This run uses the IHP SG13G2 PDK with a modified .lib file. The gates' delay, capacitance and power values were changed, so the results differ from those of the original IHP SG13G2. The other PDK files (.lef, .gds, wire RC) are unchanged.

[src/rtl/slice_column_scheduler.sv]
// slice_column_scheduler: steps find_slice_height across every column of a frame
// using a pose snapshot taken at frame start, and queues {column, height}
// results in a small first-word-fall-through FIFO for the slice drawer.
// Optional macro SLICE_SCHED_TIMEOUT_EN adds a per-column wait timeout that
// pushes a zero-height slice and raises a sticky timeout_flag.
module slice_column_scheduler #(
    parameter int unsigned NUM_COLS       = 160,
    parameter int unsigned FIFO_DEPTH     = 4,
    parameter int unsigned TIMEOUT_CYCLES = 255
) (
    input  logic               clock,
    input  logic               reset,
    input  logic               frame_start,
    input  logic signed [12:0] playerX,
    input  logic signed [12:0] playerY,
    input  logic signed [9:0]  angle_X,
    input  logic signed [9:0]  angle_Y,
    output logic signed [12:0] calc_playerX,
    output logic signed [12:0] calc_playerY,
    output logic signed [9:0]  calc_angle_X,
    output logic signed [9:0]  calc_angle_Y,
    output logic [7:0]         calc_column,
    output logic               calc_begin,
    input  logic               calc_done,
    input  logic [6:0]         calc_height,
    output logic               out_valid,
    input  logic               out_ready,
    output logic [7:0]         out_column,
    output logic [6:0]         out_height,
    output logic               busy,
    output logic               frame_done,
    output logic               timeout_flag
);

    localparam int unsigned PtrW = $clog2(FIFO_DEPTH);
    localparam int unsigned CntW = PtrW + 1;
    localparam logic [7:0] LastCol = 8'(NUM_COLS - 1);
    localparam logic [CntW-1:0] DepthCnt = CntW'(FIFO_DEPTH);

    typedef enum logic [1:0] {StIdle, StIssue, StWait, StDrain} state_e;

    state_e state_q, state_d;

    logic signed [12:0] pose_x_q, pose_x_d;
    logic signed [12:0] pose_y_q, pose_y_d;
    logic signed [9:0]  ang_x_q, ang_x_d;
    logic signed [9:0]  ang_y_q, ang_y_d;
    logic [7:0]         column_q, column_d;

    logic [14:0]        mem_q [FIFO_DEPTH];
    logic [14:0]        mem_d [FIFO_DEPTH];
    logic [PtrW-1:0]    wr_ptr_q, wr_ptr_d;
    logic [PtrW-1:0]    rd_ptr_q, rd_ptr_d;
    logic [CntW-1:0]    count_q, count_d;

    logic frame_accept;
    logic has_space;
    logic fifo_empty;
    logic timeout_hit;
    logic push;
    logic pop;
    logic [6:0] push_height;

    assign frame_accept = (state_q == StIdle) && frame_start;
    // Space is judged on the registered count so a reserved slot never depends on a same-cycle pop.
    assign has_space    = (count_q < DepthCnt);
    assign fifo_empty   = (count_q == '0);
    // A result (real or timed out) is taken only while waiting; stray calc_done is dropped.
    assign push         = (state_q == StWait) && (calc_done || timeout_hit);
    assign push_height  = calc_done ? calc_height : 7'd0;
    assign pop          = out_valid && out_ready;

`ifdef SLICE_SCHED_TIMEOUT_EN
    logic [7:0] wait_cnt_q, wait_cnt_d;
    logic       flag_q, flag_d;

    // calc_done arriving on the timeout cycle takes priority over the timeout.
    assign timeout_hit = (state_q == StWait) && !calc_done
                         && (wait_cnt_q == 8'(TIMEOUT_CYCLES));

    // Wait counter: held at zero outside WAIT so every WAIT entry starts from zero.
    always_comb begin
        wait_cnt_d = wait_cnt_q;
        if (state_q != StWait) begin
            wait_cnt_d = 8'd0;
        end else if (!calc_done) begin
            wait_cnt_d = wait_cnt_q + 8'd1;
        end
    end

    // Sticky timeout flag, cleared by an accepted frame request.
    always_comb begin
        flag_d = flag_q;
        if (frame_accept) begin
            flag_d = 1'b0;
        end else if (timeout_hit) begin
            flag_d = 1'b1;
        end
    end

    // Timeout state registers.
    always_ff @(posedge clock) begin
        if (reset) begin
            wait_cnt_q <= 8'd0;
            flag_q     <= 1'b0;
        end else begin
            wait_cnt_q <= wait_cnt_d;
            flag_q     <= flag_d;
        end
    end

    assign timeout_flag = flag_q;
`else
    assign timeout_hit  = 1'b0;
    assign timeout_flag = 1'b0;
`endif

    // FSM state register.
    always_ff @(posedge clock) begin
        if (reset) begin
            state_q <= StIdle;
        end else begin
            state_q <= state_d;
        end
    end

    // FSM next-state logic.
    always_comb begin
        state_d = state_q;
        case (state_q)
            StIdle:  if (frame_start) state_d = StIssue;
            StIssue: if (has_space) state_d = StWait;
            StWait: begin
                if (push) begin
                    state_d = (column_q == LastCol) ? StDrain : StIssue;
                end
            end
            StDrain: if (fifo_empty) state_d = StIdle;
            default: state_d = StIdle;
        endcase
    end

    // FSM outputs.
    always_comb begin
        calc_begin = (state_q == StIssue) && has_space;
        frame_done = (state_q == StDrain) && fifo_empty;
        busy       = (state_q != StIdle);
    end

    // Pose snapshot and column counter next-state.
    always_comb begin
        pose_x_d = pose_x_q;
        pose_y_d = pose_y_q;
        ang_x_d  = ang_x_q;
        ang_y_d  = ang_y_q;
        column_d = column_q;
        if (frame_accept) begin
            pose_x_d = playerX;
            pose_y_d = playerY;
            ang_x_d  = angle_X;
            ang_y_d  = angle_Y;
            column_d = 8'd0;
        end else if (push && (column_q != LastCol)) begin
            column_d = column_q + 8'd1;
        end
    end

    // Pose and column registers.
    always_ff @(posedge clock) begin
        if (reset) begin
            pose_x_q <= '0;
            pose_y_q <= '0;
            ang_x_q  <= '0;
            ang_y_q  <= '0;
            column_q <= 8'd0;
        end else begin
            pose_x_q <= pose_x_d;
            pose_y_q <= pose_y_d;
            ang_x_q  <= ang_x_d;
            ang_y_q  <= ang_y_d;
            column_q <= column_d;
        end
    end

    assign calc_playerX = pose_x_q;
    assign calc_playerY = pose_y_q;
    assign calc_angle_X = ang_x_q;
    assign calc_angle_Y = ang_y_q;
    assign calc_column  = column_q;

    // Result FIFO next-state: pointers wrap naturally since the depth is a power of two.
    always_comb begin
        mem_d    = mem_q;
        wr_ptr_d = wr_ptr_q;
        rd_ptr_d = rd_ptr_q;
        count_d  = count_q;
        if (push) begin
            mem_d[wr_ptr_q] = {column_q, push_height};
            wr_ptr_d        = wr_ptr_q + PtrW'(1);
        end
        if (pop) begin
            rd_ptr_d = rd_ptr_q + PtrW'(1);
        end
        case ({push, pop})
            2'b10:   count_d = count_q + CntW'(1);
            2'b01:   count_d = count_q - CntW'(1);
            default: count_d = count_q;
        endcase
    end

    // Result FIFO registers; reset also discards any buffered results.
    always_ff @(posedge clock) begin
        if (reset) begin
            for (int i = 0; i < FIFO_DEPTH; i++) begin
                mem_q[i] <= '0;
            end
            wr_ptr_q <= '0;
            rd_ptr_q <= '0;
            count_q  <= '0;
        end else begin
            mem_q    <= mem_d;
            wr_ptr_q <= wr_ptr_d;
            rd_ptr_q <= rd_ptr_d;
            count_q  <= count_d;
        end
    end

    assign out_valid  = !fifo_empty;
    assign out_column = mem_q[rd_ptr_q][14:7];
    assign out_height = mem_q[rd_ptr_q][6:0];

endmodule

[config.mk]
export PLATFORM = ihp-sg13g2
export DESIGN_NAME = slice_column_scheduler
export DESIGN_NICKNAME = d
export VERILOG_FILES = /design/src/rtl/slice_column_scheduler.sv
export SDC_FILE = /design/constraint.sdc
export NUM_CORES = 1
export LEC_CHECK = 0
export BUFFER_PORTS_ARGS = -buffer_cell sg13g2_buf_4
export CORE_MARGIN = 22
export CORE_UTILIZATION = 55
export DETAILED_ROUTE_END_ITERATION = 10
export GPL_TIMING_DRIVEN = 0
export LIB_FILES = /design/modified/sg13g2_stdcell_typ_1p20V_25C.lib
export PLACE_DENSITY_LB_ADDON = 0.3
export SLEW_MARGIN = 0
export SYNTH_ARGS = -nofsm -noshare
export SYNTH_HDL_FRONTEND = slang
export SYNTH_SLANG_ARGS = --single-unit
[constraint.sdc]
create_clock -name clock -period 2.7 [get_ports clock]
set_input_delay 0.135 -clock clock [delete_from_list [all_inputs] [get_ports clock]]
set_output_delay 0.135 -clock clock [all_outputs]
set_load 0.05 [all_outputs]
[ihp-sg13g2_excerpts/config.mk]
# From ihp-sg13g2/config.mk (excerpt)
# The design's config.mk overrides what is set with ?=.
export DONT_USE_CELLS += \
sg13g2_lgcp_1 \
sg13g2_sighold \
sg13g2_slgcp_1 \
sg13g2_dfrbp_2
export IO_PLACER_V ?= Metal2
export IO_PLACER_H ?= Metal3
export CORE_MARGIN ?= 17.5
export PLACE_DENSITY ?= 0.65
export MIN_ROUTING_LAYER    ?= Metal2
export MAX_ROUTING_LAYER    ?= Metal5
[ihp-sg13g2_excerpts/tech.lef]
# From ihp-sg13g2/lef/sg13g2_tech.lef (excerpt)
LAYER Metal2
  TYPE ROUTING ;
  DIRECTION VERTICAL ;
  PITCH 0.48 ;
  WIDTH 0.20 ;
END Metal2
LAYER Metal3
  TYPE ROUTING ;
  DIRECTION HORIZONTAL ;
  PITCH 0.42 ;
  WIDTH 0.20 ;
END Metal3
LAYER Metal4
  TYPE ROUTING ;
  DIRECTION VERTICAL ;
  PITCH 0.48 ;
  WIDTH 0.20 ;
END Metal4
LAYER Metal5
  TYPE ROUTING ;
  DIRECTION HORIZONTAL ;
  PITCH 0.42 ;
  WIDTH 0.20 ;
END Metal5
# From ihp-sg13g2/lef/sg13g2_stdcell.lef (excerpt)
SITE CoreSite
  CLASS CORE ;
  SIZE 0.48 BY 3.78 ;
END CoreSite
[ihp-sg13g2_excerpts/setRC.tcl]
# From ihp-sg13g2/setRC.tcl (excerpt)
# Resistance in kohm and capacitance in pF, per um of wire. Final timing uses extracted values instead.
set_layer_rc -layer Metal2 -resistance 2.53519E-03 -capacitance 1.69121E-04
set_layer_rc -layer Metal3 -resistance 1.54329E-03 -capacitance 1.82832E-04
set_layer_rc -layer Metal4 -resistance 6.31424E-04 -capacitance 1.66454E-04
set_layer_rc -layer Metal5 -resistance 6.84051E-04 -capacitance 8.57431E-05
set_wire_rc -signal -resistance 2.07259E-03 -capacitance 1.73072E-04
set_wire_rc -clock -resistance 2.48603E-03 -capacitance 1.44812E-04
[ihp-sg13g2_excerpts/modified/cells.lib]
/* modified .lib (not the original values) */
/* An excerpt, not the whole library; the values are the modified ones that the flow read. It holds,
   for a selection of cell families, the type with the most instances after synthesis (run 1). It
   also covers part of the worst setup path after synthesis (run 1). Delay tables are given for some
   arcs of that path, cut to the rows and columns near its slews and loads. Further tables are
   examples, with their first few index points only. Other cells, attributes and tables are omitted.
   */
/* /design/modified/sg13g2_stdcell_typ_1p20V_25C.lib (modified) */
library (sg13g2_stdcell_typ_1p20V_25C) {
  delay_model : table_lookup;
  capacitive_load_unit (1,pf);
  leakage_power_unit : "1pW";
  time_unit : "1ns";
  voltage_unit : "1V";
  nom_voltage : 1.2;
  power_lut_template (POWER_7x7ds1) {
    variable_1 : input_transition_time;
    variable_2 : total_output_net_capacitance;
  }
  lu_table_template (TIMING_DELAY_7x7ds1) {
    variable_1 : input_net_transition;
    variable_2 : total_output_net_capacitance;
  }
  power_lut_template (passive_POWER_7x1ds1) {
    variable_1 : input_transition_time;
  }
  cell (sg13g2_a21oi_1) {
    area : 9.072;
    cell_leakage_power : 159.123;
    pin (Y) {
      direction : "output";
      function : "!((A1*A2)+B1)";
      max_capacitance : 0.3;
      timing () {
        related_pin : "A2";
        timing_sense : negative_unate;
        timing_type : combinational;
        cell_fall (TIMING_DELAY_7x7ds1) {
          index_1 ("0.0186, 0.0966");
          index_2 ("0.001, 0.0234, 0.039");
          values ( \
            "0.0323575, 0.1023, 0.149667", \
            "0.0536686, 0.129931, 0.177692" \
          );
        }
      }
      internal_power () {
        related_pin : "B1";
        rise_power (POWER_7x7ds1) {
          index_1 ("0.0186, 0.0966, 0.174");
          index_2 ("0.001, 0.0234");
          values ( \
            "0.0019843, 0.00238021", \
            "0.00193171, 0.00216001", \
            "0.00206797, 0.00209228" \
          );
        }
      }
    }
    pin (A1) {
      direction : "input";
      capacitance : 0.0036167;
    }
    pin (A2) {
      direction : "input";
      capacitance : 0.00365939;
    }
    pin (B1) {
      direction : "input";
      capacitance : 0.00345395;
    }
  }
  cell (sg13g2_and2_1) {
    area : 9.072;
    cell_leakage_power : 184.397;
    pin (X) {
      direction : "output";
      function : "(A*B)";
      max_capacitance : 0.3;
      timing () {
        related_pin : "A";
        timing_sense : positive_unate;
        timing_type : combinational;
        cell_rise (TIMING_DELAY_7x7ds1) {
          index_1 ("0.0186, 0.0966, 0.174");
          index_2 ("0.001, 0.0234, 0.039");
          values ( \
            "0.0729272, 0.14859, 0.196664", \
            "0.108336, 0.18507, 0.233059", \
            "0.131572, 0.209215, 0.257453" \
          );
        }
      }
    }
    pin (A) {
      direction : "input";
      capacitance : 0.0031782;
    }
    pin (B) {
      direction : "input";
      capacitance : 0.00317015;
    }
  }
  cell (sg13g2_buf_2) {
    area : 9.072;
    cell_leakage_power : 168.837;
    pin (X) {
      direction : "output";
      function : "A";
      max_capacitance : 0.6;
      timing () {
        related_pin : "A";
        timing_sense : positive_unate;
        timing_type : combinational;
        cell_fall (TIMING_DELAY_7x7ds1) {
          index_1 ("0.0186, 0.0966");
          index_2 ("0.001, 0.0468");
          values ( \
            "0.0799725, 0.160564", \
            "0.127501, 0.209795" \
          );
        }
      }
    }
    pin (A) {
      direction : "input";
      capacitance : 0.00285499;
    }
  }
  cell (sg13g2_dfrbpq_1) {
    area : 48.9888;
    cell_leakage_power : 633.04;
    pin (Q) {
      direction : "output";
      function : "IQ";
      max_capacitance : 0.3;
      timing () {
        related_pin : "CLK";
        timing_sense : non_unate;
        timing_type : rising_edge;
        cell_rise (TIMING_DELAY_7x7ds1) {
          index_1 ("0.0186, 0.0966");
          index_2 ("0.0234, 0.039, 0.0648");
          values ( \
            "0.268083, 0.320495, 0.407458", \
            "0.314239, 0.366792, 0.453322" \
          );
        }
      }
    }
    pin (CLK) {
      direction : "input";
      capacitance : 0.00362828;
      internal_power () {
        rise_power (passive_POWER_7x1ds1) {
          index_1 ("0.0186, 0.0966");
          values ( \
            "0.00950025, 0.00916803" \
          );
        }
      }
    }
    pin (D) {
      direction : "input";
      capacitance : 0.0018597;
    }
    pin (RESET_B) {
      direction : "input";
      capacitance : 0.00666352;
    }
    ff (IQ,IQN) {
      clear : "RESET_B'";
      clocked_on : "CLK";
      next_state : "D";
    }
  }
  cell (sg13g2_inv_1) {
    area : 5.4432;
    cell_leakage_power : 57.3329;
    pin (Y) {
      direction : "output";
      function : "!(A)";
      max_capacitance : 0.3;
      timing () {
        related_pin : "A";
        timing_sense : negative_unate;
        timing_type : combinational;
        cell_rise (TIMING_DELAY_7x7ds1) {
          index_1 ("0.0186, 0.0966, 0.174");
          index_2 ("0.001, 0.0234");
          values ( \
            "0.0160405, 0.0662196", \
            "0.0310701, 0.0993556", \
            "0.0385783, 0.125603" \
          );
        }
      }
    }
    pin (A) {
      direction : "input";
      capacitance : 0.00286745;
    }
  }
  cell (sg13g2_mux4_1) {
    area : 38.1024;
    cell_leakage_power : 488.224;
    pin (X) {
      direction : "output";
      function : "(A0*(!S0*!S1))+(A1*(S0*!S1))+(A2*(!S0*S1))+(A3*(S0*S1))";
      max_capacitance : 0.3;
      timing () {
        related_pin : "A0";
        timing_sense : positive_unate;
        timing_type : combinational;
        cell_rise (TIMING_DELAY_7x7ds1) {
          index_1 ("0.0186, 0.0966");
          index_2 ("0.001, 0.0234");
          values ( \
            "0.147118, 0.232377", \
            "0.182377, 0.267781" \
          );
        }
      }
    }
    pin (A0) {
      direction : "input";
      capacitance : 0.00319976;
    }
    pin (A1) {
      direction : "input";
      capacitance : 0.0031737;
    }
    pin (A2) {
      direction : "input";
      capacitance : 0.00319821;
    }
    pin (A3) {
      direction : "input";
      capacitance : 0.00326923;
    }
    pin (S0) {
      direction : "input";
      capacitance : 0.0094861;
    }
    pin (S1) {
      direction : "input";
      capacitance : 0.00577076;
    }
  }
  cell (sg13g2_nand2_1) {
    area : 7.2576;
    cell_leakage_power : 77.1833;
    pin (Y) {
      direction : "output";
      function : "!(A*B)";
      max_capacitance : 0.3;
      internal_power () {
        related_pin : "B";
        rise_power (POWER_7x7ds1) {
          index_1 ("0.0186, 0.0966");
          index_2 ("0.001, 0.0234");
          values ( \
            "0.00153452, 0.00165058", \
            "0.00141451, 0.0015435" \
          );
        }
      }
    }
    pin (A) {
      direction : "input";
      capacitance : 0.00331882;
    }
    pin (B) {
      direction : "input";
      capacitance : 0.00342484;
    }
  }
  cell (sg13g2_nand3_1) {
    area : 9.072;
    pin (Y) {
      direction : "output";
      function : "!(A*B*C)";
      max_capacitance : 0.3;
      timing () {
        related_pin : "C";
        timing_sense : negative_unate;
        timing_type : combinational;
        cell_fall (TIMING_DELAY_7x7ds1) {
          index_1 ("0.0186, 0.0966");
          index_2 ("0.001, 0.0234");
          values ( \
            "0.0497215, 0.167486", \
            "0.0721168, 0.194674" \
          );
        }
      }
    }
    pin (A) {
      direction : "input";
      capacitance : 0.00331174;
    }
    pin (B) {
      direction : "input";
      capacitance : 0.00346091;
    }
    pin (C) {
      direction : "input";
      capacitance : 0.00342605;
    }
  }
  cell (sg13g2_nor2_1) {
    area : 7.2576;
    cell_leakage_power : 126.044;
    pin (Y) {
      direction : "output";
      function : "!(A+B)";
      max_capacitance : 0.3;
    }
    pin (A) {
      direction : "input";
      capacitance : 0.00328393;
    }
    pin (B) {
      direction : "input";
      capacitance : 0.00315258;
    }
  }
  cell (sg13g2_nor4_2) {
    area : 21.7728;
    pin (Y) {
      direction : "output";
      function : "!(A+B+C+D)";
      max_capacitance : 0.6;
      timing () {
        related_pin : "B";
        timing_sense : negative_unate;
        timing_type : combinational;
        cell_rise (TIMING_DELAY_7x7ds1) {
          index_1 ("0.0186, 0.0966");
          index_2 ("0.001, 0.0468");
          values ( \
            "0.0904417, 0.324028", \
            "0.112006, 0.346722" \
          );
        }
      }
    }
    pin (A) {
      direction : "input";
      capacitance : 0.00621959;
    }
    pin (B) {
      direction : "input";
      capacitance : 0.00617453;
    }
    pin (C) {
      direction : "input";
      capacitance : 0.00612582;
    }
    pin (D) {
      direction : "input";
      capacitance : 0.00597669;
    }
  }
  cell (sg13g2_o21ai_1) {
    area : 9.072;
    cell_leakage_power : 111.443;
    pin (Y) {
      direction : "output";
      function : "!((A1+A2)*B1)";
      max_capacitance : 0.3;
      timing () {
        related_pin : "A1";
        timing_sense : negative_unate;
        timing_type : combinational;
        cell_rise (TIMING_DELAY_7x7ds1) {
          index_1 ("0.0186, 0.0966, 0.174");
          index_2 ("0.001, 0.0234, 0.039");
          values ( \
            "0.0648363, 0.216918, 0.321054", \
            "0.0924879, 0.248351, 0.352762", \
            "0.110467, 0.275252, 0.380045" \
          );
        }
      }
    }
    pin (A1) {
      direction : "input";
      capacitance : 0.00316926;
    }
    pin (A2) {
      direction : "input";
      capacitance : 0.00314016;
    }
    pin (B1) {
      direction : "input";
      capacitance : 0.00301705;
    }
  }
  cell (sg13g2_or3_1) {
    area : 12.7008;
    cell_leakage_power : 213.365;
    pin (X) {
      direction : "output";
      function : "(A+B+C)";
      max_capacitance : 0.3;
      timing () {
        related_pin : "B";
        timing_sense : positive_unate;
        timing_type : combinational;
        cell_rise (TIMING_DELAY_7x7ds1) {
          index_1 ("0.174, 0.3294");
          index_2 ("0.001, 0.0234");
          values ( \
            "0.149301, 0.230268", \
            "0.193351, 0.277072" \
          );
        }
      }
    }
    pin (A) {
      direction : "input";
      capacitance : 0.00272394;
    }
    pin (B) {
      direction : "input";
      capacitance : 0.00265401;
    }
    pin (C) {
      direction : "input";
      capacitance : 0.00252323;
    }
  }
  cell (sg13g2_tiehi) {
    area : 7.2576;
    cell_leakage_power : 87.6798;
    pin (L_HI) {
      direction : "output";
      function : "1";
    }
  }
  cell (sg13g2_xnor2_1) {
    area : 14.5152;
    cell_leakage_power : 305.784;
    pin (Y) {
      direction : "output";
      function : "!(A^B)";
      max_capacitance : 0.3;
      timing () {
        related_pin : "A";
        timing_sense : non_unate;
        timing_type : combinational;
        cell_rise (TIMING_DELAY_7x7ds1) {
          index_1 ("0.0186, 0.0966");
          index_2 ("0.001, 0.0234");
          values ( \
            "0.0723468, 0.247932", \
            "0.108977, 0.290715" \
          );
        }
      }
    }
    pin (A) {
      direction : "input";
      capacitance : 0.00742076;
    }
    pin (B) {
      direction : "input";
      capacitance : 0.00671657;
    }
  }
}
# results with the modified .lib
Word-level counts from Yosys, hierarchy flattened
Index checks and enable logic that the tools add are counted.
Widths: inputs -> output; s select.
- equality and inequality tests: 11
- $add $sub $neg: 5
- bitwise operators: 2
- mux-type cells: 14
- multiply operators: 0
- $lt $le $gt $ge: 4
- reductions and logical operators: 14
- divide/modulo/power cells: 0
- shift-type cells: 0
- operator list (kind ; count):
    $bwmux 60 ; 1
    $mux 15 ; 3
    $bmux 15 s2 ; 1
    $demux 15 s2 ; 1
    $mux 2 ; 5
    $add 8x1->8 const B ; 1
    $eq 8x8->1 const B ; 1
    $ne 2x2->1 const B ; 4
    $ne 8x8->1 const B ; 1
    $pmux 2 s4 ; 1
    $logic_and 1x1->1 ; 7
    $mux 7 ; 1
    $eq 2x2->1 const B ; 3
    $ge 3x3->1 const B ; 2
    $not 2->3 ; 2
    $pmux 3 s2 ; 1
    $add 2x1->2 const B ; 2
    $eq 2x1->1 const B ; 2
    $reduce_and 4->1 ; 1
    $reduce_bool 2->1 ; 2
    $add 3x1->3 const B ; 1
    $logic_not 3->1 ; 1
    $lt 3x1->1 const B ; 1
    $lt 3x3->1 const B ; 1
    other kinds (4) ; 4
- input port bits: 58
- output and inout bits: 74
- bits in latches: 0
- bits in writable memories: 0
- ROM bits: 0
- bits in registers: 123
- memories kept: 0

Logic depth before layout (Yosys ltp)
Gate-level depths: netlist (run 1).
- word-level depth: 6
- depth in mapped cells: 8
- mapped depth without buffers: 4

Worst setup path after synthesis (run 1)
OpenSTA, ideal clock, no wires.
- kind: flip-flop to flip-flop
- from: register column_q[0] (netlist: calc_column[0])
- to: register column_q[1] (netlist: calc_column[1])
- data required time: 2553 ps
- period minus slack after synthesis: 1391 ps
- slack: 1309 ps
- library setup time: 147 ps
- path buffers: 2
- stages on the path, launching flop included: 7
- arrival: 1244 ps
- cells stage by stage: dfrbpq_1 > buf_4 > nand3_1 > buf_2 > nor4_2 > or3_1 > a21oi_1
- word-level cells in the longest chain between the ends: 2
- elaborated cells on any way between the ends: 3
- RTL lines (what ; RTL line ; RTL):
    start, declared ; 48 ; logic [7:0] column_q, column_d;
    start signal, assigned ; 181 ; column_q <= column_d;
    branches (longest 2 deep; another with $add 8x1->8) ; -- ;
Parallel ways; which one is timed is not known.
A chain may end at the register's enable or synchronous reset.

Worst setup path in the final report (run 1)
- from: register state_q[0]
- to: register ang_x_q[4] (netlist: calc_angle_X[4])
- word-level cells in the longest chain between the ends: 2
- RTL lines (what ; RTL line ; RTL):
    start, declared ; 42 ; state_e state_q, state_d;
    start signal, assigned ; 121 ; state_q <= StIdle;
    start signal, assigned ; 123 ; state_q <= state_d;
    $logic_not 2->1 ; 64 ; assign frame_accept = (state_q == StIdle) && frame_start;
    $logic_and 1x1->1 ; 64 ;
    end signal, assigned ; 179 ; ang_x_q <= ang_x_d;
    end, declared ; 46 ; logic signed [9:0] ang_x_q, ang_x_d;
No other way between the ends.

Cells and area after synthesis (run 1), for the excerpt's cell types
- instances and area (cell ; count ; area (µm²)):
    nand2_1 ; 190 ; 1378.9
    dfrbpq_1 ; 123 ; 6025.6
    a21oi_1 ; 114 ; 1034.2
    nand3_1 ; 36 ; 326.6
    buf_2 ; 31 ; 281.2
    mux4_1 ; 15 ; 571.5
    nor2_1 ; 11 ; 79.8
    inv_1 ; 8 ; 43.5
    xnor2_1 ; 5 ; 72.6
    or3_1 ; 4 ; 50.8
    o21ai_1 ; 4 ; 36.3
    nor4_2 ; 2 ; 43.5
    and2_1 ; 2 ; 18.1
    tiehi ; 1 ; 7.3
    other types (18) ; 73 ; 856.4
    total ; 619 ; 10826.5

Slew, load and delay along the worst setup path after synthesis (run 1)
OpenSTA, ideal clock, no wires.
- kind: flip-flop to flip-flop
- launch clock arrival: 0.0000 ns
- arcs (cell ; arc ; transitions ; input slew (ns) ; fanout ; output load (pF) ; arc delay (ns)):
    dfrbpq_1 ; CLK to Q ; rise to rise ; 0.0000 ; 2 ; 0.0542 ; 0.3608
    buf_4 ; A to X ; rise to rise ; 0.2741 ; 9 ; 0.0294 ; 0.2564
    nand3_1 ; C to Y ; rise to fall ; 0.0740 ; 1 ; 0.0028 ; 0.0754
    buf_2 ; A to X ; fall to fall ; 0.0797 ; 5 ; 0.0219 ; 0.1546
    nor4_2 ; B to Y ; fall to rise ; 0.0621 ; 6 ; 0.0187 ; 0.1929
    or3_1 ; B to X ; rise to rise ; 0.1874 ; 1 ; 0.0037 ; 0.1629
    a21oi_1 ; A2 to Y ; rise to fall ; 0.0382 ; 1 ; 0.0019 ; 0.0405
- arrival: 1.2435 ns
- data required time: 2.5528 ns
- slack: 1.3092 ns

# results with the modified .lib
==> impl_metrics.toml, run 1 <==
[worst_setup_path]
cp.required_ns = 3.08
critPathMaxStageDelay_ns = 0.50
reg2reg_from = "state_q[0]$_SDFFE_PP0P_"
reg2reg_slack_ns = 0.16
rr_worst_depth = 11
reg2reg_to = "calc_angle_X[4]$_SDFFE_PP0P_"
cpMostUsedCell = "buf_1"
arrival_ns = 2.92
crit_path_top_delay_cell = "dlygate4sd3_1"
cp-end-kind = "register"
worstPathCellList = "buf_8 > buf_1 > nand2b_1 > nor2_1 > buf_2 > buf_1 > buf_2 > buf_1 > nand2_1 > a21oi_1 > dlygate4sd3_1"
crit_path_start_kind = "register"
cp_max_fo = 8
critPathKind = "register to register"

[placement]
port_buffers = 127
place_congestion = 0.5918
dp_hpwl_um = 19840

[synth]
netlist_area_um2 = 10830
ys_warn_count = 1
ys_seq_elements = 123
synth_ff_type = "dfrbpq_1"
synth_cell_types = 32
syn_avg_cell_area_um2 = 17.49
ys_seq_area_frac = 0.5566
netlist_instances = 619

[power]
combPwrFrac = 0.110
power_density_nw_per_um2 = 308.0
pwr-share-seq = 0.438
clkPwrFrac = 0.452
peakVddDrop_mv = 4.076
internal-power_mw = 3.843
power_switching_mw = 1.224
p_leak_nw = 394.7
switching_share = 0.2415

[clock_network]
clk_latency_ns = 0.53
clock-sinks = 123
clk_pin_slew_ns = 0.04
cts-root-buf = "buf_8"
htreeDepth = 5
numCtsBuffers = 49
tritoncts = "built"
cts.path.max_buffers = 3

[timing]
fanout_violations = 1
maxSlewViolCount = 0
worst_pin_slew_ns = 0.6139
tns_ns = 0
grt_setup_unrepaired = "false"
fin_crit_ns = 2.538
clock_skew_ns = 0.01158
max_freq_mhz = 394.1
hold_violations = 0
slew_headroom = 0.7552
setup_violations = 0
finalCritPeriodShare = 0.9399

[hold_path]
min-delay-start = "out_ready"
holdPathEnd = "count_q[1]$_SDFFE_PP0P_"
hp-class = "input port to register"
hold_depth = 4

[floorplan]
n_tap_cell = 0
start_util = 0.5676
ios = 132
die-area_um2 = 33970
die_h_um = 184.3
rows = 36
die_width_um = 184.3
core-area_um2 = 19070

[cells_and_area]
fin_nets = 1080
drive_above_1_share = 0.2293
postLayoutCoreUtil = 0.8627
diodes = 0
syn2layout_area_growth_pct = 51.99

[drt]
postRouteAntennaNets = 0
routedWlPerCell_um = 31.36
wl_um = 32150
drtPass1Iterations = 5
dr.first_iter.drc_count = 556
drc_errors = 0
vias_per_cell = 6.009
vias = 6159

[global_routing]
antenna_found_initial = 0
overflow = 0
grt_pass1_vias = 6231
grtUsageTotal = 0.1286
grt_pass1_wl_um = 48280
grt_max_degree = 17

[job]
maxCapViolations = 0

[status]
outcome = "finished, violations left"
violations = "max-fanout violations"
synthesized netlist by cell type (all sizes together) (3+ instances only):
library cell,n,area [µm²]
buf,63,687.7
inv,8,43.55
nor3,11,128.8
nor2,11,79.83
nand2b,4,36.29
o21ai,4,36.29
or3,4,50.80
nand2,190,1379
nor4,4,65.32
a21oi,114,1034
mux4,15,571.5
nand3,36,326.6
or2,3,27.22
xnor2,5,72.58
nor2b,6,58.06
nand4,6,65.32
dfrbpq,123,6026
kinds of logic (layout without fill, tap and decap cells):
group                     count (synthesis)  in the layout  synth area share
and+or+nand+nor                         279            279            0.2088
DFF                                     123            123            0.5566
AOI/OAI and AO/OA                       122            122            0.1036
buffers and inverters                    71            355           0.06754
muxes                                    15             15           0.05279
xor gates and xnor gates                  7              7          0.009385
other                                     2            124          0.001341
cell usage in the layout, fill, tap and decap left out, types with 4 or more instances in the layout:
| cell type | count |
|---|---|
| nand2_1 | 190 |
| dfrbpq_1 | 123 |
| buf_2 | 33 |
| nor3_1 | 7 |
| buf_16 | 16 |
| xnor2_1 | 5 |
| nand2b_1 | 4 |
| inv_1 | 8 |
| buf_4 | 138 |
| buf_8 | 41 |
| nor2_1 | 11 |
| tiehi | 123 |
| dlygate4sd3_1 | 63 |
| or3_1 | 4 |
| a21oi_1 | 114 |
| nor2b_1 | 5 |
| o21ai_1 | 4 |
| mux4_1 | 15 |
| nor3_2 | 4 |
| nand3_1 | 36 |
| nand4_1 | 6 |
| buf_1 | 56 |
critical path, delay by kind of cell, from the launching register on:
family | cells | cell delay, ns
DFF | 1 | 0.23
and+or+nand+nor | 3 | 0.38
AOI/OAI and AO/OA | 1 | 0.08
buffers and inverters | 7 | 1.71
layout make-up:
class | instances | area [µm²]
Inverter | 8 | 43.55
Sequential cell | 123 | 6026
Fill cell | 573 | 2618
Multi-Input combinational cell | 423 | 4055
Buffer | 63 | 687.7
Timing Repair Buffer | 230 | 3166
Tie cell | 124 | 899.9
Clock buffer | 54 | 1577
power groups by stage:
stage / sequential [mW] / clock (mW) / combinational, mW
floorplan: 2.31 / 0 / 0.217
global placement: 2.23 / 0 / 0.449
detailed placement: 2.24 / 0 / 0.476
CTS: 2.21 / 2.25 / 0.529
global route: 2.22 / 2.38 / 0.591
finish: 2.22 / 2.29 / 0.559
per-stage QoR:
stage	cells	setup WS [ns]	total power, mW	instance area [µm²]	hold slack (ns)
after floorplan	741	1.309	2.531	11710	0.2362
after global placement	868	1.249	2.683	13560	0.3164
after detailed placement	908	0.5730	2.713	13850	0.3225
after CTS	1025	0.1900	4.997	16450	0.01505
after global routing	1025	0.07722	5.197	16450	0.02631
final	1025	0.1624	5.068	16450	0.04245
worst max path at each step:
stage,startpoint,endpoint,cells after the start,slack (ns)
after floorplan,calc_column[0]$_SDFFE_PP0P_,calc_column[1]$_SDFFE_PP0P_,6,1.31
after global placement,rd_ptr_q[1]$_SDFFE_PP0P_,out_column[6],4,1.25
after detailed placement,state_q[0]$_SDFFE_PP0P_,count_q[1]$_SDFFE_PP0P_,10,0.57
after CTS,rd_ptr_q[1]$_SDFFE_PP0P_,out_column[6],5,0.19
after global routing,state_q[0]$_SDFFE_PP0P_,calc_playerY[5]$_SDFFE_PP0P_,12,0.08
final,state_q[0]$_SDFFE_PP0P_,calc_angle_X[4]$_SDFFE_PP0P_,11,0.16
flip-flops by register name, summed over array words and instances (netlist names), 3 cells and up:
signal / flops
calc_angle_Y: 10
calc_playerY: 13
count_q: 3
calc_angle_X: 10
mem_q: 60
calc_column: 8
calc_playerX: 13
layer usage:
layer / up-vias / routed length (µm) / GRT usage
Metal1: 2875 / - / -
Metal2: 2890 / 16950 / 0.3529
Metal3: 386 / 12300 / 0.1732
Metal4: 8 / 2842 / 0.01121
Metal5: - / 51 / 0
repair_timing:
| action | in CTS | in global routing |
|---|---|---|
| hold buffers | 63 | 0 |
| setup endpoints to repair | 0 | 2 |
| endpoints found under the hold margin | 78 | 0 |
| setup buffers | 0 | 0 |
| resized for setup | 0 | 2 |
Note: power is estimated with default switching activity, not from simulation.
==> inputs of run 2 (changes only) <==
--- a/config.mk
+++ b/config.mk
@@ -6,10 +6,10 @@
 export NUM_CORES = 1
 export LEC_CHECK = 0
 export BUFFER_PORTS_ARGS = -buffer_cell sg13g2_buf_4
-export CORE_MARGIN = 22
 export CORE_UTILIZATION = 55
 export DETAILED_ROUTE_END_ITERATION = 10
 export GPL_TIMING_DRIVEN = 0
+export HOLD_SLACK_MARGIN = 0.1
 export LIB_FILES = /design/modified/sg13g2_stdcell_typ_1p20V_25C.lib
 export PLACE_DENSITY_LB_ADDON = 0.3
 export SLEW_MARGIN = 0
# results with the modified .lib
==> impl_metrics.toml, run 2 (synthesis results as in run 1) <==
[status]
outcome = "finished, violations left"
violations = "max-fanout violations"

[worst_setup_path]
cp.required_ns = 3.07
cp-end-kind = "register"
reg2reg_slack_ns = 0.17
critPathMaxStageDelay_ns = 0.53
crit_path_start_kind = "register"
crit_path_top_delay_cell = "dlygate4sd3_1"
worstPathCellList = "buf_8 > buf_1 > nand3b_1 > buf_4 > buf_1 > nor3_2 > nand3_1 > dlygate4sd3_1 > a21oi_1 > dlygate4sd3_1"
cp_max_fo = 8
crit_path_start = "state_q[1]$_SDFFE_PP0P_"
critPathKind = "register to register"
arrival_ns = 2.90
reg2reg_from = "state_q[1]$_SDFFE_PP0P_"

[job]
maxCapViolations = 0

[drt]
postRouteAntennaNets = 0
wl_um = 30910
drc_errors = 0
vias = 6173
drtPass1Iterations = 4
routedWlPerCell_um = 30.01
dr.first_iter.drc_count = 471
vias_per_cell = 5.993

[power]
p_leak_nw = 389.4
power_mw = 5.046
power_density_nw_per_um2 = 305.5
peakVddDrop_mv = 5.738

[cells_and_area]
diodes = 0
nFillCells = 545
multi_input_area_um2 = 4055
layout_common_cells = "nand2_1 (190), buf_4 (138), dfrbpq_1 (123), tiehi (123), a21oi_1 (114)"
final-seq-area_um2 = 6026
mostFrequentLayoutCell = "nand2_1"
largest_register = "mem_q"
fin_nets = 1085
drive_above_1_share = 0.2272
largest_reg_flops = 60
syn2layout_area_growth_pct = 52.56

[timing]
setup_violations = 0
fin_crit_ns = 2.528
maxSlewViolCount = 0
worst_pin_slew_ns = 0.6247
hold_violations = 0
fanout_violations = 1
clock_skew_ns = 0.008289
tns_ns = 0
grt_setup_unrepaired = "false"
max_freq_mhz = 395.6
slew_headroom = 0.7509
finalCritPeriodShare = 0.9362

[global_routing]
grt_pass1_vias = 6206
antenna_found_initial = 0
grtUsageTotal = 0.1377
grt_max_degree = 17
overflow = 0
grt_pass1_wl_um = 47040

[hold_path]
min-delay-start = "playerX[8]"
hp-class = "input port to register"

[floorplan]
rows = 36
n_tap_cell = 0
die_width_um = 175.3
die-area_um2 = 30730
die_h_um = 175.3
ios = 132
core-area_um2 = 19010
start_util = 0.5696

[clock_network]
clk_pin_slew_ns = 0.04
cts.path.max_buffers = 3
cts-root-buf = "buf_8"
clk_latency_ns = 0.52
htreeDepth = 5
clock-sinks = 123
tritoncts = "built"
numCtsBuffers = 49

[placement]
dp_hpwl_um = 19120
place_congestion = 0.5701
port_buffers = 127
run 2: cell count changes in the layout (fill, tap and decap cells not counted):
cell and delta:
buf_2 -1, dlygate4sd3_1 +3, buf_1 +3
run 2: layout make-up:
type	instances	share of cell area
Tie cell	124	0.05449
Sequential cell	123	0.3648
Inverter	8	0.002636
Timing Repair Buffer	235	0.1954
Clock buffer	54	0.09546
Buffer	63	0.04163
Multi-Input combinational cell	423	0.2455
run 2: what timing repair did:
action                                 CTS  global route
endpoints found under the hold margin   90             0
gates resized for setup                  0             1
setup endpoints to repair                0             3
hold buffers                            66             0
setup buffers                            0             2
run 2: path summary, 6_finish.rpt:
check                                      end  cells past startpoint
setup reg to reg         mem_q[2]$_SDFFE_PP0P_                     10
setup / recovery         mem_q[2]$_SDFFE_PP0P_                     10
hold reg to reg         mem_q[24]$_SDFFE_PP0P_                      2
hold / removal    calc_playerX[8]$_SDFFE_PP0P_                      4
run 2: where the power goes:
part | total [mW] | internal (mW) | switching, mW
registers | 2.22 | 2.19 | 0.0294
logic | 0.564 | 0.208 | 0.356
clock network | 2.26 | 1.45 | 0.816
run 2: critical path: cells and delay by family (launching register included):
family                 cells  cell delay [ns]
buffers and inverters      6             1.74
AO/OA/AOI/OAI              1             0.06
AND/OR/NAND/NOR            3             0.37
flip-flops                 1             0.23
run 2: metrics by stage:
step           utilization  instances  setup WS, ns  hold slack [ns]  area [µm²]
2_1_floorplan            -        741         1.309           0.2362       11710
3_3_place_gp        0.7132        868         1.265           0.3159       13560
3_5_place_dp        0.7284        908        0.6287           0.3205       13850
4_1_cts             0.8681       1028        0.1472           0.2856       16500
5_1_grt             0.8689       1030       0.05534           0.2932       16520
6_report            0.8689       1030        0.1723           0.3155       16520
run 2: layer usage:
| metal | track usage | vias to the layer above | routed length [µm] |
|---|---|---|---|
| Metal5 | 0 | - | 26 |
| Metal4 | 0.01396 | 3 | 2638 |
| Metal3 | 0.1855 | 383 | 12030 |
| Metal2 | 0.3754 | 2896 | 16220 |
| Metal1 | - | 2891 | - |
==> inputs of run 3 (changes only) <==
--- a/config.mk
+++ b/config.mk
@@ -11,6 +11,7 @@
 export GPL_TIMING_DRIVEN = 0
 export HOLD_SLACK_MARGIN = 0.1
 export LIB_FILES = /design/modified/sg13g2_stdcell_typ_1p20V_25C.lib
+export MAX_ROUTING_LAYER = Metal4
 export PLACE_DENSITY_LB_ADDON = 0.3
 export SLEW_MARGIN = 0
 export SYNTH_ARGS = -nofsm -noshare
# results with the modified .lib
==> impl_metrics.toml, run 3 (synthesis results as in run 1) <==
[status]
outcome = "finished, violations left"
violations = "max-fanout violations"

[timing]
setup_violations = 0
grt_setup_unrepaired = "false"
fanout_violations = 1
maxSlewViolCount = 0
fin_ws_ns = 0.1806
hold_violations = 0
slew_headroom = 0.7540
fin_crit_ns = 2.519
max_freq_mhz = 396.9
clock_skew_ns = 0.008253
finalCritPeriodShare = 0.9331
tns_ns = 0
worst_pin_slew_ns = 0.6169

[cells_and_area]
mostFrequentLayoutCell = "nand2_1"
drive_above_1_share = 0.2272
diodes = 0
syn2layout_area_growth_pct = 52.56
layout_common_cells = "nand2_1 (190), buf_4 (138), dfrbpq_1 (123), tiehi (123), a21oi_1 (114)"
largest_reg_flops = 60
fin_nets = 1085
postLayoutCoreUtil = 0.8689
nFillCells = 545
largest_register = "mem_q"

[global_routing]
grt_pass1_vias = 6225
grt_pass1_wl_um = 47280
overflow = 0
antenna_found_initial = 0
grtUsageTotal = 0.1912
grt_max_degree = 17

[placement]
place_congestion = 0.7152
dp_hpwl_um = 19120
port_buffers = 127
pre_cts_ws_ns = 0.6287

[drt]
wl_metal3_um = 11900
vias_per_cell = 5.926
dr.first_iter.drc_count = 442
postRouteAntennaNets = 0
vias = 6104
wl_metal4_um = 2551
routedWlPerCell_um = 29.92
drtPass1Iterations = 4
drc_errors = 0
wl_um = 30820
wl_metal2_um = 16370

[worst_setup_path]
critPathKind = "register to register"
reg2reg_slack_ns = 0.18
cp-end-kind = "register"
crit_path_start = "state_q[1]$_SDFFE_PP0P_"
cp_max_fo = 8
reg2reg_from = "state_q[1]$_SDFFE_PP0P_"
cp.required_ns = 3.07
arrival_ns = 2.89
crit_path_start_kind = "register"

[floorplan]
ios = 132
die_width_um = 175.3
rows = 36
die_h_um = 175.3
start_util = 0.5696
core-area_um2 = 19010
die-area_um2 = 30730
n_tap_cell = 0

[clock_network]
clock-sinks = 123
clk_latency_ns = 0.52
cts.path.max_buffers = 3
numCtsBuffers = 49
cts-root-buf = "buf_8"
htreeDepth = 5
tritoncts = "built"
clk_pin_slew_ns = 0.04

[power]
switching_share = 0.2380
pwr-share-seq = 0.440
combPwrFrac = 0.112
power_mw = 5.046
internal-power_mw = 3.844
power_density_nw_per_um2 = 305.5
power_switching_mw = 1.201
p_leak_nw = 389.4
peakVddDrop_mv = 5.775
clkPwrFrac = 0.449

[job]
maxCapViolations = 0

[hold_path]
hp-class = "input port to register"
min-delay-start = "angle_X[6]"
## run 3: cell counts in the layout (fill, tap and decap cells not counted)
No cell type changed its count.
## run 3: critical path: stages (launching register included)
cell and delay (ns):
dfrbpq_1 0.23, buf_8 0.11, buf_1 0.21, nand3b_1 0.12, buf_4 0.14, buf_1 0.24
nor3_2 0.15, nand3_1 0.09, dlygate4sd3_1 0.53, a21oi_1 0.06, dlygate4sd3_1 0.49
## run 3: area by class of cell
class	count	area [µm²]	share of cell area
Timing Repair Buffer	235	3228	0.1954
Clock buffer	54	1577	0.09546
Sequential cell	123	6026	0.3648
Multi-Input combinational cell	423	4055	0.2455
Inverter	8	43.55	0.002636
Buffer	63	687.7	0.04163
Tie cell	124	899.9	0.05449
## run 3: through the flow
step / std cells / hold WS, ns / cell area [µm²]
floorplan: 741 / 0.2362 / 11710
detailed placement: 908 / 0.3205 / 13850
CTS: 1028 / 0.2856 / 16500
global route: 1030 / 0.2935 / 16520
global placement: 868 / 0.3159 / 13560
finish: 1030 / 0.3144 / 16520
## run 3: worst paths after layout
| check | depth (start not counted) | end |
|---|---|---|
| worst max-delay path | 10 | mem_q[2]$_SDFFE_PP0P_ |
| worst min-delay path | 4 | calc_angle_X[6]$_SDFFE_PP0P_ |
| worst max register to register | 10 | mem_q[2]$_SDFFE_PP0P_ |
| worst min register to register | 2 | mem_q[24]$_SDFFE_PP0P_ |
## run 3: per-layer routing
metal,GRT usage,up-vias,part of all wire
Metal3,0.1845,359,0.39
Metal5,-,-,0
Metal2,0.3770,2855,0.53
Metal1,-,2890,-
Metal4,0.01396,0,0.083
## run 3: power by group through the flow
stage          Sequential, mW  Combinational (mW)  Clock [mW]
2_1_floorplan            2.31               0.217           0
3_3_place_gp             2.23               0.446           0
3_5_place_dp             2.24               0.474           0
4_1_cts                  2.22               0.533        2.24
5_1_grt                  2.22               0.598        2.37
6_report                 2.22               0.564        2.26
## run 3: timing repair
| action | CTS | global route |
|---|---|---|
| hold buffers | 66 | 0 |
| resized for setup | 0 | 1 |
| endpoints found under the hold margin | 90 | 0 |
| endpoints found under the setup margin | 0 | 3 |
| setup buffers | 0 | 2 |
